## src/rtl/mult_pkg.sv

```systemverilog
// Shared constants for the sequential MULTU path; also used by the ID-stage decode.
package mult_pkg;
  localparam int N_ITER = 32;
  localparam int CNT_W  = 5;

  typedef enum logic [1:0] {
    S_IDLE = 2'd0,
    S_RUN  = 2'd1,
    S_DONE = 2'd2
  } state_t;
endpackage

```

## src/rtl/mult_seq_ctrl_if.sv

```systemverilog
// Operand/result handshake bundle between the ID/EX latch, the multiplier and HI/LO write-back.
interface mult_seq_ctrl_if;
  logic        in_valid;
  logic        in_ready;
  logic [31:0] mcand;
  logic [31:0] mplier;
  logic        kill;
  logic        out_valid;
  logic        out_ready;
  logic        busy;
  logic [31:0] hi;
  logic [31:0] lo;

  modport master (
    output in_valid, mcand, mplier, kill, out_ready,
    input  in_ready, out_valid, busy, hi, lo
  );

  modport slave (
    input  in_valid, mcand, mplier, kill, out_ready,
    output in_ready, out_valid, busy, hi, lo
  );
endinterface

```

## src/rtl/mult_seq_ctrl_adder_32.sv

```systemverilog
// 32-bit combinational ripple adder, sum only; carry-out is deliberately not exported.
module adder_32 (
  input  logic [31:0] a,
  input  logic [31:0] b,
  output logic [31:0] z
);
  logic [31:0] cy;

  assign cy[0] = 1'b0;

  genvar i;
  generate
    for (i = 0; i < 32; i++) begin : g_bit
      assign z[i] = a[i] ^ b[i] ^ cy[i];
      if (i < 31) begin : g_cy
        assign cy[i+1] = (a[i] & b[i]) | (cy[i] & (a[i] ^ b[i]));
      end
    end
  endgenerate
endmodule

```

## src/rtl/mult_seq_ctrl.sv

```systemverilog
// Iterative 32x32 unsigned shift-add multiplier (MULTU) producing HI/LO over 32 cycles.
module mult_seq_ctrl
  import mult_pkg::*;
(
  input  logic            clk,
  input  logic            rst,
  mult_seq_ctrl_if.slave  bus
);
  state_t             state, state_nx;
  logic [CNT_W-1:0]   cnt;
  logic [31:0]        mc_r, hi_r, lo_r;
  logic [31:0]        add_b, sum;
  logic               carry;
  logic               load, step;

  adder_32 u_add (
    .a (hi_r),
    .b (add_b),
    .z (sum)
  );

  assign add_b = lo_r[0] ? mc_r : '0;
  // Adder drops carry-out; recover it from the operand and sum MSBs.
  assign carry = (hi_r[31] & add_b[31]) | ((hi_r[31] | add_b[31]) & ~sum[31]);

  always_ff @(posedge clk) begin
    if (rst) state <= S_IDLE;
    else     state <= state_nx;
  end

  always_comb begin
    state_nx = state;
    load     = 1'b0;
    step     = 1'b0;
    case (state)
      S_IDLE: if (bus.in_valid) begin
        load     = 1'b1;
        state_nx = S_RUN;
      end
      S_RUN: begin
        step = 1'b1;
        if (cnt == CNT_W'(N_ITER - 1)) state_nx = S_DONE;
      end
      S_DONE: if (bus.out_ready) state_nx = S_IDLE;
      default: state_nx = S_IDLE;
    endcase
    if (bus.kill) begin
      state_nx = S_IDLE;
      load     = 1'b0;
      step     = 1'b0;
    end
  end

  always_ff @(posedge clk) begin
    if (rst) begin
      mc_r <= '0;
      hi_r <= '0;
      lo_r <= '0;
      cnt  <= '0;
    end else if (load) begin
      mc_r <= bus.mcand;
      hi_r <= '0;
      lo_r <= bus.mplier;
      cnt  <= '0;
    end else if (step) begin
      hi_r <= {carry, sum[31:1]};
      lo_r <= {sum[0], lo_r[31:1]};
      cnt  <= cnt + CNT_W'(1);
    end
  end

  assign bus.in_ready  = (state == S_IDLE);
  assign bus.busy      = (state == S_RUN);
  assign bus.out_valid = (state == S_DONE);
  assign bus.hi        = hi_r;
  assign bus.lo        = lo_r;
endmodule

```

## src/flat_wrapper.sv

```systemverilog
// flat-port wrapper written by rule: the top's interface ports become plain ports
module mult_seq_ctrl_flat import mult_pkg::*;
  (clk, rst, bus_in_valid, bus_mcand, bus_mplier, bus_kill, bus_out_ready, bus_in_ready, bus_out_valid, bus_busy, bus_hi, bus_lo);
  mult_seq_ctrl_if bus_i ();
  input  logic clk;
  input  logic rst;
  input wire logic [$bits(bus_i.in_valid)-1:0] bus_in_valid;
  input wire logic [$bits(bus_i.mcand)-1:0] bus_mcand;
  input wire logic [$bits(bus_i.mplier)-1:0] bus_mplier;
  input wire logic [$bits(bus_i.kill)-1:0] bus_kill;
  input wire logic [$bits(bus_i.out_ready)-1:0] bus_out_ready;
  output wire logic [$bits(bus_i.in_ready)-1:0] bus_in_ready;
  output wire logic [$bits(bus_i.out_valid)-1:0] bus_out_valid;
  output wire logic [$bits(bus_i.busy)-1:0] bus_busy;
  output wire logic [$bits(bus_i.hi)-1:0] bus_hi;
  output wire logic [$bits(bus_i.lo)-1:0] bus_lo;
  assign bus_i.in_valid = bus_in_valid;
  assign bus_i.mcand = bus_mcand;
  assign bus_i.mplier = bus_mplier;
  assign bus_i.kill = bus_kill;
  assign bus_i.out_ready = bus_out_ready;
  assign bus_in_ready = bus_i.in_ready;
  assign bus_out_valid = bus_i.out_valid;
  assign bus_busy = bus_i.busy;
  assign bus_hi = bus_i.hi;
  assign bus_lo = bus_i.lo;
  mult_seq_ctrl u_core (.clk(clk), .rst(rst), .bus(bus_i));
endmodule
```

## config.mk

```make
export PLATFORM = asap7
export DESIGN_NAME = mult_seq_ctrl_flat
export DESIGN_NICKNAME = d
export VERILOG_FILES = /design/src/rtl/mult_pkg.sv /design/src/rtl/mult_seq_ctrl_if.sv /design/src/rtl/mult_seq_ctrl_adder_32.sv /design/src/rtl/mult_seq_ctrl.sv /design/src/flat_wrapper.sv
export SDC_FILE = /design/constraint.sdc
export NUM_CORES = 1
export LEC_CHECK = 0
export ABC_AREA = 1
export BUFFER_PORTS_ARGS = -buffer_cell BUFx2_ASAP7_75t_R
export CAP_MARGIN = 20
export CELL_PAD_IN_SITES_DETAIL_PLACEMENT = 1
export CELL_PAD_IN_SITES_GLOBAL_PLACEMENT = 1
export CORE_MARGIN = 1
export CORE_UTILIZATION = 44
export CORNER = BC
export DETAILED_ROUTE_END_ITERATION = 10
export PLACE_DENSITY_LB_ADDON = 0.25
export SLEW_MARGIN = 5
export SYNTH_ARGS = -nofsm -noshare
export SYNTH_HDL_FRONTEND = slang
export SYNTH_HIERARCHICAL = 1
export SYNTH_MINIMUM_KEEP_SIZE = 0
export SYNTH_SLANG_ARGS = --single-unit
```

## constraint.sdc

```tcl
# times in ps, capacitances in fF
create_clock -name clk -period 1220 [get_ports clk]
set_input_delay 244 -clock clk [delete_from_list [all_inputs] [get_ports clk]]
set_output_delay 244 -clock clk [all_outputs]
set_load 3 [all_outputs]
```

==> flow_summary.yaml, run 1 <==
outcome:
  status: "completed"
yosys:
  yosys-top-cells-area: "DFFHQNx1 (35%), AOI21x1 (14%), OA21x2 (7.3%)"
  synthAdderAreaFrac_pct: 7.219
  synth_top_area_cell: "DFFHQNx1"
  synthXorXnorAreaFrac_pct: 0.7906
  ys_types: 27
  synth_top_cell_area_share_pct: 35.41
  synthSimpleGateAreaFrac_pct: 21.91
  synth_area_sq_um: 84.83
  postSynthCellCount: 675
  ys_warn_count: 34
  synth_compound_area_share_pct: 22.74
  synth_seq_cells: 103
  synth_nets: 774
  yosysSeqAreaShare_pct: 35.41
  ys.flop_type: "DFFHQNx1"
  synth_comb_area_leader: "compound AO/OA/AOI/OAI gates"
  syn_area_per_cell_sq_um: 0.1257
  ys_top_cells_by_count: "INVx1 (132), AOI21x1 (103), DFFHQNx1 (103)"
  yosysMostFrequentCell: "INVx1"
  async_flop_share_pct: 0
route:
  vias_per_cell: 6.141
  drt-total-wl_um: 1666
  drc: 0
  drtIter0Drc: 91
  wl_per_cell_um: 1.870
  first_pass_iters: 4
  via_count: 5472
  ant_nets: 0
sta:
  slew_viol_final: 0
  clock.fmax_mhz: 921.6
  slew_headroom_pct: 36.32
  finalCritPeriodShare_pct: 88.94
  setup_violations: 0
  rsz0062_at_grt: "false"
  timing_hold_violations_final: 0
  fin_setup_tns_ps: 0
  worstMarginPinSlew_ps: 203.8
  clock_skew_ps: 4.288
  fin_ws_ps: 134.9
  period_needed_ps: 1085
cts:
  clock_sinks: 103
  cts_setup_buffers: 0
  postCtsHoldBufs: 0
  clk_pin_slew_ps: 23
  insertion_delay_ps: 51
  h-tree-depth: 3
  cts_tree: "done"
  clock_tree.buffer_depth: 2
  cts_resized: 0
  cts-root-buf: "BUFx4"
  cts_made_buffers: 9
global_routing:
  grt_first_pass_wirelength_um: 2728
  grt_max_degree: 65
  grt-ovfl-total: 0
  track_usage_pct: 8.433
  grt_pass1_vias: 5851
hold_path:
  min-delay-start: "u_core/mc_r[6]"
  hp-class: "reg2reg"
critical_path:
  critPathCaptureType: "register"
  critPathRequiredTime_ps: 1262
  crit_fanout: 34
  cpMaxStageDelayCell: "BUFx3"
  crit_type: "reg2reg"
  crit_path_frequent_cell: "FAx1"
  timing.rr.start: "u_core/bus.lo[0]"
  critPathLaunch: "u_core/bus.lo[0]"
  worstPathArrival_ps: 1127
  cpPeakStageDelay_ps: 43
  start_kind: "register"
power:
  ir_drop_v: 0.0006861
  leakagePower_nw: 59.04
  p_per_area_mw_per_mm2: 2639
floorplan:
  start_util_pct: 44.56
  ios: 136
  die_w_um: 15.88
  rows: 51
  core-area_sq_um: 190.4
  die_area_sq_um: 252.3
  die_h_um: 15.88
cells_and_area:
  drive_gt1_share_pct: 36.50
  stdcell_count: 891
  antenna_cells: 0
  n_fill_cell: 1363
  syn_to_final_growth_pct: 12.74
  nNetsFinal: 883
job:
  maxCapViolations: 0
placement:
  pre_cts_slack_ps: 125.2
  port_buffers: 135
  dp_cells: 875
  post-dp-hpwl_um: 1228
  routabilityCongestion: 0.5194
-- metrics by stage --
stage / util [%] / instance area, sq um / total power [mW] / hold WS, ps
2_1_floorplan: - / 84.83 / 0.1735 / 35.56
3_3_place_gp: 49.32 / 93.88 / 0.1820 / 38.18
3_5_place_dp: 49.32 / 93.88 / 0.1825 / 38.87
4_1_cts: 50.24 / 95.63 / 0.2541 / 39.56
5_1_grt: 50.24 / 95.63 / 0.2589 / 40.14
6_report: 50.24 / 95.63 / 0.2524 / 39.22
-- flip-flops by register name, summed over array words and instances (netlist names) --
| register | flops |
|---|---|
| u_core/cnt | 5 |
| u_core/bus.hi | 32 |
| u_core/state | 2 |
| u_core/mc_r | 32 |
| u_core/bus.lo | 32 |
-- worst max-delay path: cells and delay by family (launching register included) --
| family | cells | cell delay, ps |
|---|---|---|
| compound gates | 2 | 37 |
| xor+xnor | 1 | 25 |
| buf+inv | 29 | 391 |
| simple gates | 3 | 55 |
| fa+ha+maj | 30 | 518 |
| flops | 1 | 38 |
-- placed cells by master (no fill, tap or decap), types with 28 or more instances in the layout --
cell type,netlist,routed
AOI21x1,103,103
FAx1,30,30
AND2x2,32,32
BUFx2,22,136
NOR2x1,52,52
NOR2x2,28,28
OA21x2,61,61
AND3x1,31,31
NAND2x1,37,37
INVx1,132,132
DFFHQNx1,103,103
-- layer usage --
metal,vias up,GRT usage [%],wire length [um]
M4,77,2.757,122
M1,2215,-,-
M7,-,0,0
M3,206,17.69,822
M6,0,0,0
M2,2974,17.76,646
M5,0,2.830,74
-- where the power goes --
part           internal, mW  total (mW)  switching (mW)
logic                0.0155      0.0392          0.0236
registers             0.133       0.138         0.00490
clock network        0.0302      0.0754          0.0452
total                 0.179       0.252          0.0737
-- cells by family (layout without fill, tap and decap cells) --
family,count (synthesis),in the layout
buffers and inverters,177,291
flip-flops,103,103
adder cells (fa/ha/maj),30,30
AO/OA/AOI/OAI,173,173
AND/OR/NAND/NOR,188,188
XOR/XNOR,4,4
-- worst paths after layout --
path              depth (start not counted)  slack (ps)                 to
setup / recovery                         65         135  u_core/bus.hi[31]
hold reg to reg                           1          39     u_core/mc_r[6]
setup reg to reg                         65         135  u_core/bus.hi[31]
hold / removal                            1          39     u_core/mc_r[6]
-- final cells by class --
class                           count  area, sq um  area share (%)
Multi-Input combinational cell    395        44.67           46.71
Sequential cell                   103        30.03           31.41
Timing Repair Buffer              139        10.19           10.66
Inverter                          136        6.007           6.281
Tap cell                          102        2.974           3.110
Clock buffer                       13        1.458           1.525
Clock inverter                      3       0.2916          0.3049
Power figures use the tool's default switching activity.
==> inputs of run 2 (changes only) <==
- CORE_UTILIZATION: 44 -> 45
- CTS_BUF_LIST: default -> BUFx4_ASAP7_75t_R
==> flow_summary.yaml, run 2 (synthesis gave the netlist of run 1 again) <==
route:
  wl_m4_um: 107
  first_pass_iters: 2
  ant_nets: 0
  wl_per_cell_um: 1.847
  route.m3.wl_um: 825
  drt-total-wl_um: 1644
  drc: 0
  vias_per_cell: 6.174
  drtIter0Drc: 87
  drt-m2-wl_um: 645
  via_count: 5495
critical_path:
  crit_type: "reg2reg"
  cpPeakStageDelay_ps: 42
  timing.rr.end: "u_core/bus.hi[31]"
  cp_top_family: "adder cells"
  crit_fanout: 16
  r2r_cells: 65
  r2r_setup_slack_ps: 174
  worstPathArrival_ps: 1087
  critPathRequiredTime_ps: 1261
  cpMaxStageDelayCell: "DFFHQNx1"
  start_kind: "register"
  timing.rr.start: "u_core/bus.lo[0]"
  crit_path_frequent_cell: "FAx1"
  crit_buf_inv: 29
  critPathCaptureType: "register"
sta:
  finalCritPeriodShare_pct: 85.71
  timing_hold_violations_final: 0
  fin_setup_tns_ps: 0
  setup_violations: 0
  slew_viol_final: 0
  clock_skew_ps: 3.489
  slew_headroom_pct: 37.60
  clock.fmax_mhz: 956.4
  rsz0062_at_grt: "false"
  worstMarginPinSlew_ps: 199.7
  whs_ps: 37.15
  period_needed_ps: 1046
cts:
  cts_resized: 0
  cts-root-buf: "BUFx4"
  cts_setup_buffers: 0
  h-tree-depth: 3
  postCtsHoldBufs: 0
  insertion_delay_ps: 49
  cts_made_buffers: 9
  clk_pin_slew_ps: 22
  cts_tree: "done"
  clock_tree.buffer_depth: 2
  clock_sinks: 103
cells_and_area:
  stdcell_count: 890
  mostFrequentLayoutCell: "BUFx2"
  nNetsFinal: 884
  drive_gt1_share_pct: 36.58
  antenna_cells: 0
  post-route-util_pct: 51.70
  syn_to_final_growth_pct: 12.41
  most-common-layout-cells: "BUFx2 (135), INVx1 (132), AOI21x1 (103), DFFHQNx1 (103), OA21x2 (61)"
hold_path:
  min-delay-start: "u_core/mc_r[6]"
  min_to: "u_core/mc_r[6]"
  min_path_cells: 1
  hp-class: "reg2reg"
power:
  leakagePower_nw: 58.85
  p_per_area_mw_per_mm2: 2542
  ir_drop_v: 0.0007159
  total_power_mw: 0.2424
global_routing:
  track_usage_pct: 8.470
  grt-ovfl-total: 0
  grt_first_pass_wirelength_um: 2727
  grt_pass1_vias: 5852
  grt_max_degree: 44
placement:
  port_buffers: 135
  routabilityCongestion: 0.5162
  dp_cells: 874
  post-dp-hpwl_um: 1242
floorplan:
  ios: 136
  start_util_pct: 45.99
  die_h_um: 15.73
  die_w_um: 15.73
  die_area_sq_um: 247.4
  core-area_sq_um: 184.4
  rows: 50
outcome:
  status: "completed"
job:
  maxCapViolations: 0
-- run 2: how the worst max path moves through the flow --
stage | slack, ps | from | depth (start not counted) | to
global route | 120 | u_core/bus.lo[0] | 65 | u_core/bus.hi[31]
detailed placement | 166 | u_core/bus.lo[0] | 65 | u_core/bus.hi[31]
floorplan | 229 | u_core/bus.lo[0] | 65 | u_core/bus.hi[31]
CTS | 166 | u_core/bus.lo[0] | 65 | u_core/bus.hi[31]
global placement | 183 | u_core/bus.lo[0] | 65 | u_core/bus.hi[31]
finish | 174 | u_core/bus.lo[0] | 65 | u_core/bus.hi[31]
-- run 2: area by class of cell --
type / count / area, sq um
clock buffers: 11 / 1.123
clock inverters: 5 / 0.3208
fillers: 1318 / 89.08
inverters: 136 / 6.007
multi-input cells: 395 / 44.67
flip-flops and latches: 103 / 30.03
well taps: 100 / 2.916
repair buffers: 140 / 10.28
-- run 2: stage by stage --
stage	instance area [sq um]	worst slack (ps)
after CTS	95.35	165.9
after floorplan	84.83	228.8
after global placement	93.91	183.0
final	95.35	174.4
after global routing	95.35	120.1
after detailed placement	93.91	166.4
-- run 2: power breakdown --
group	switching, mW	total, mW	internal [mW]
Clock	0.0422	0.0654	0.0232
Sequential	0.00488	0.138	0.133
Combinational	0.0237	0.0392	0.0155
-- run 2: routing by layer --
| layer | share of wire [%] | global-route usage (%) | vias up |
|---|---|---|---|
| M4 | 6.5 | 2.619 | 74 |
| M5 | 4.0 | 2.473 | 0 |
| M1 | - | - | 2217 |
| M3 | 50 | 18.04 | 202 |
| M7 | 0 | 0 | - |
| M2 | 39 | 17.92 | 3002 |
| M6 | 0 | 0 | 0 |
-- run 2: worst register-to-register path: cells and delay by family (launching register included) --
kind                     cells  stage delay [ps]
adder cells (fa/ha/maj)     30              517
buffers and inverters       29              370
AND/OR/NAND/NOR              3               48
flip-flops                   1               42
AO/OA/AOI/OAI                2               36
XOR/XNOR                     1               25
==> inputs of run 3 (changes only) <==
- CAP_MARGIN: 20 -> 30
- SYNTH_HIERARCHICAL: 1 -> default
- SYNTH_MINIMUM_KEEP_SIZE: 0 -> default
==> flow_summary.yaml, run 3 <==
route:
  wl_m4_um: 109
  via_count: 5812
  highest_layer: "M5"
  route.m3.wl_um: 908
  drtIter0Drc: 73
  drt-m2-wl_um: 734
  vias_per_cell: 6.311
  wl_per_cell_um: 1.973
  first_pass_iters: 3
  drc: 0
  drt-total-wl_um: 1817
  ant_nets: 0
sta:
  timing_hold_violations_final: 0
  clock.fmax_mhz: 941.3
  clock_skew_ps: 4.179
  finalCritPeriodShare_pct: 87.08
  whs_ps: 37.68
  fin_setup_tns_ps: 0
  worstMarginPinSlew_ps: 191.9
  fin_ws_ps: 157.7
  setup_violations: 0
  slew_headroom_pct: 40.04
  rsz0062_at_grt: "false"
  period_needed_ps: 1062
  slew_viol_final: 0
yosys:
  ys_types: 26
  synth_top_area_cell: "DFFHQNx1"
  yosysSeqAreaShare_pct: 33.63
  synth_top_cell_area_share_pct: 33.63
  yosys-top-cells-area: "DFFHQNx1 (34%), NOR2x1 (13%), AOI21x1 (8.9%)"
  ys_warn_count: 1
  syn_area_per_cell_sq_um: 0.1265
  ys.flop_type: "DFFHQNx1"
  async_flop_share_pct: 0
  synth_seq_cells: 103
  postSynthCellCount: 706
  synth_nets: 806
  yosysMostFrequentCell: "INVx1"
  ys_top_cells_by_count: "INVx1 (133), NOR2x1 (132), DFFHQNx1 (103)"
  synth_area_sq_um: 89.30
floorplan:
  rows: 51
  die_area_sq_um: 258.8
  start_util_pct: 46.19
  die_h_um: 16.09
  ios: 136
  die_w_um: 16.09
  core-area_sq_um: 193.3
critical_path:
  critPathRequiredTime_ps: 1264
  critPathCaptureType: "register"
  r2r_cells: 65
  worstPathArrival_ps: 1106
  crit_type: "reg2reg"
  r2r_setup_slack_ps: 158
  timing.rr.end: "u_core.bus.hi[30]"
  cpPeakStageDelay_ps: 42
  start_kind: "register"
  cpMaxStageDelayCell: "DFFHQNx1"
  crit_fanout: 18
  timing.rr.start: "u_core.bus.lo[0]"
  crit_path_frequent_cell: "FAx1"
job:
  maxCapViolations: 0
cts:
  h-tree-depth: 3
  postCtsHoldBufs: 0
  cts_setup_buffers: 0
  clock_tree.buffer_depth: 2
  clock_sinks: 103
  cts_tree: "done"
  cts_made_buffers: 9
  insertion_delay_ps: 50
  cts-root-buf: "BUFx4"
  clk_pin_slew_ps: 23
  cts_resized: 0
placement:
  pre_cts_slack_ps: 148.3
  port_buffers: 135
  post-dp-hpwl_um: 1346
  routabilityCongestion: 0.5336
power:
  total_power_mw: 0.2450
  p_per_area_mw_per_mm2: 2423
  leakagePower_nw: 56.79
  ir_drop_v: 0.0007547
hold_path:
  hp-class: "reg2reg"
  min_path_cells: 1
  min-delay-start: "u_core.cnt[2]"
  min_to: "u_core.cnt[2]"
cells_and_area:
  post-route-util_pct: 52.30
  syn_to_final_growth_pct: 13.22
  drive_gt1_share_pct: 25.27
  regArea_sq_um: 30.03
  mostFrequentLayoutCell: "BUFx2"
  most-common-layout-cells: "BUFx2 (135), INVx1 (133), NOR2x1 (132), DFFHQNx1 (103), AOI21x1 (68)"
  nNetsFinal: 914
  n_fill_cell: 1361
  multi_input_area_sq_um: 49.44
  antenna_cells: 0
global_routing:
  grt_pass1_vias: 6178
  grt_first_pass_wirelength_um: 3001
  track_usage_pct: 8.823
  grt_max_degree: 42
  grt-ovfl-total: 0
outcome:
  status: "completed"
## run 3: worst max path at each step
stage / from / endpoint / slack, ps / cells after the start
floorplan: u_core.bus.lo[0] / u_core.bus.hi[30] / 201 / 65
global placement: u_core.bus.lo[0] / u_core.bus.hi[30] / 169 / 65
detailed placement: u_core.bus.lo[0] / u_core.bus.hi[30] / 148 / 65
CTS: u_core.bus.lo[0] / u_core.bus.hi[30] / 147 / 65
global route: u_core.bus.lo[0] / u_core.bus.hi[30] / 98 / 65
finish: u_core.bus.lo[0] / u_core.bus.hi[30] / 158 / 65
## run 3: cell type report
class	instances	area share, %
clock buffer	9	0.9084
clock inverter	7	0.5912
inverter	137	6.013
multi-input combinational	420	48.90
sequential	103	29.70
tap	102	2.942
timing repair buffer	143	10.94
## run 3: metal layers
metal	global-route usage [%]	up-vias
M1	-	2332
M2	19.24	3162
M3	18.57	251
M4	2.154	67
M5	2.735	0
M6	0	0
M7	0	-
## run 3: kinds of logic after synthesis
| group | after synthesis | synth area share [%] |
|---|---|---|
| XOR/XNOR | 1 | 0.1796 |
| AND/OR/NAND/NOR | 219 | 24.46 |
| flip-flops | 103 | 33.63 |
| AO/OA/AOI/OAI | 169 | 23.64 |
| buffers and inverters | 183 | 11.00 |
| adder cells (fa/ha/maj) | 31 | 7.086 |
## run 3: critical path, delay by kind of cell (launching register included)
| family | cells | cell delay [ps] |
|---|---|---|
| adders and majority gates | 31 | 545 |
| and+or+nand+nor | 3 | 62 |
| AOI/OAI and AO/OA | 1 | 16 |
| DFF | 1 | 42 |
| buffers and inverters | 30 | 384 |
## run 3: report_power, final
group	total [mW]	internal [mW]	switching [mW]
Combinational	0.0410	0.0135	0.0275
Clock	0.0683	0.0215	0.0468
Sequential	0.136	0.132	0.00357
## run 3: per-stage QoR
step | std cells | instance area, sq um
6_report | 921 | 101.1
5_1_grt | 921 | 101.1
4_1_cts | 921 | 101.1
3_5_place_dp | 905 | 99.60
3_3_place_gp | 902 | 98.81
2_1_floorplan | 706 | 89.30
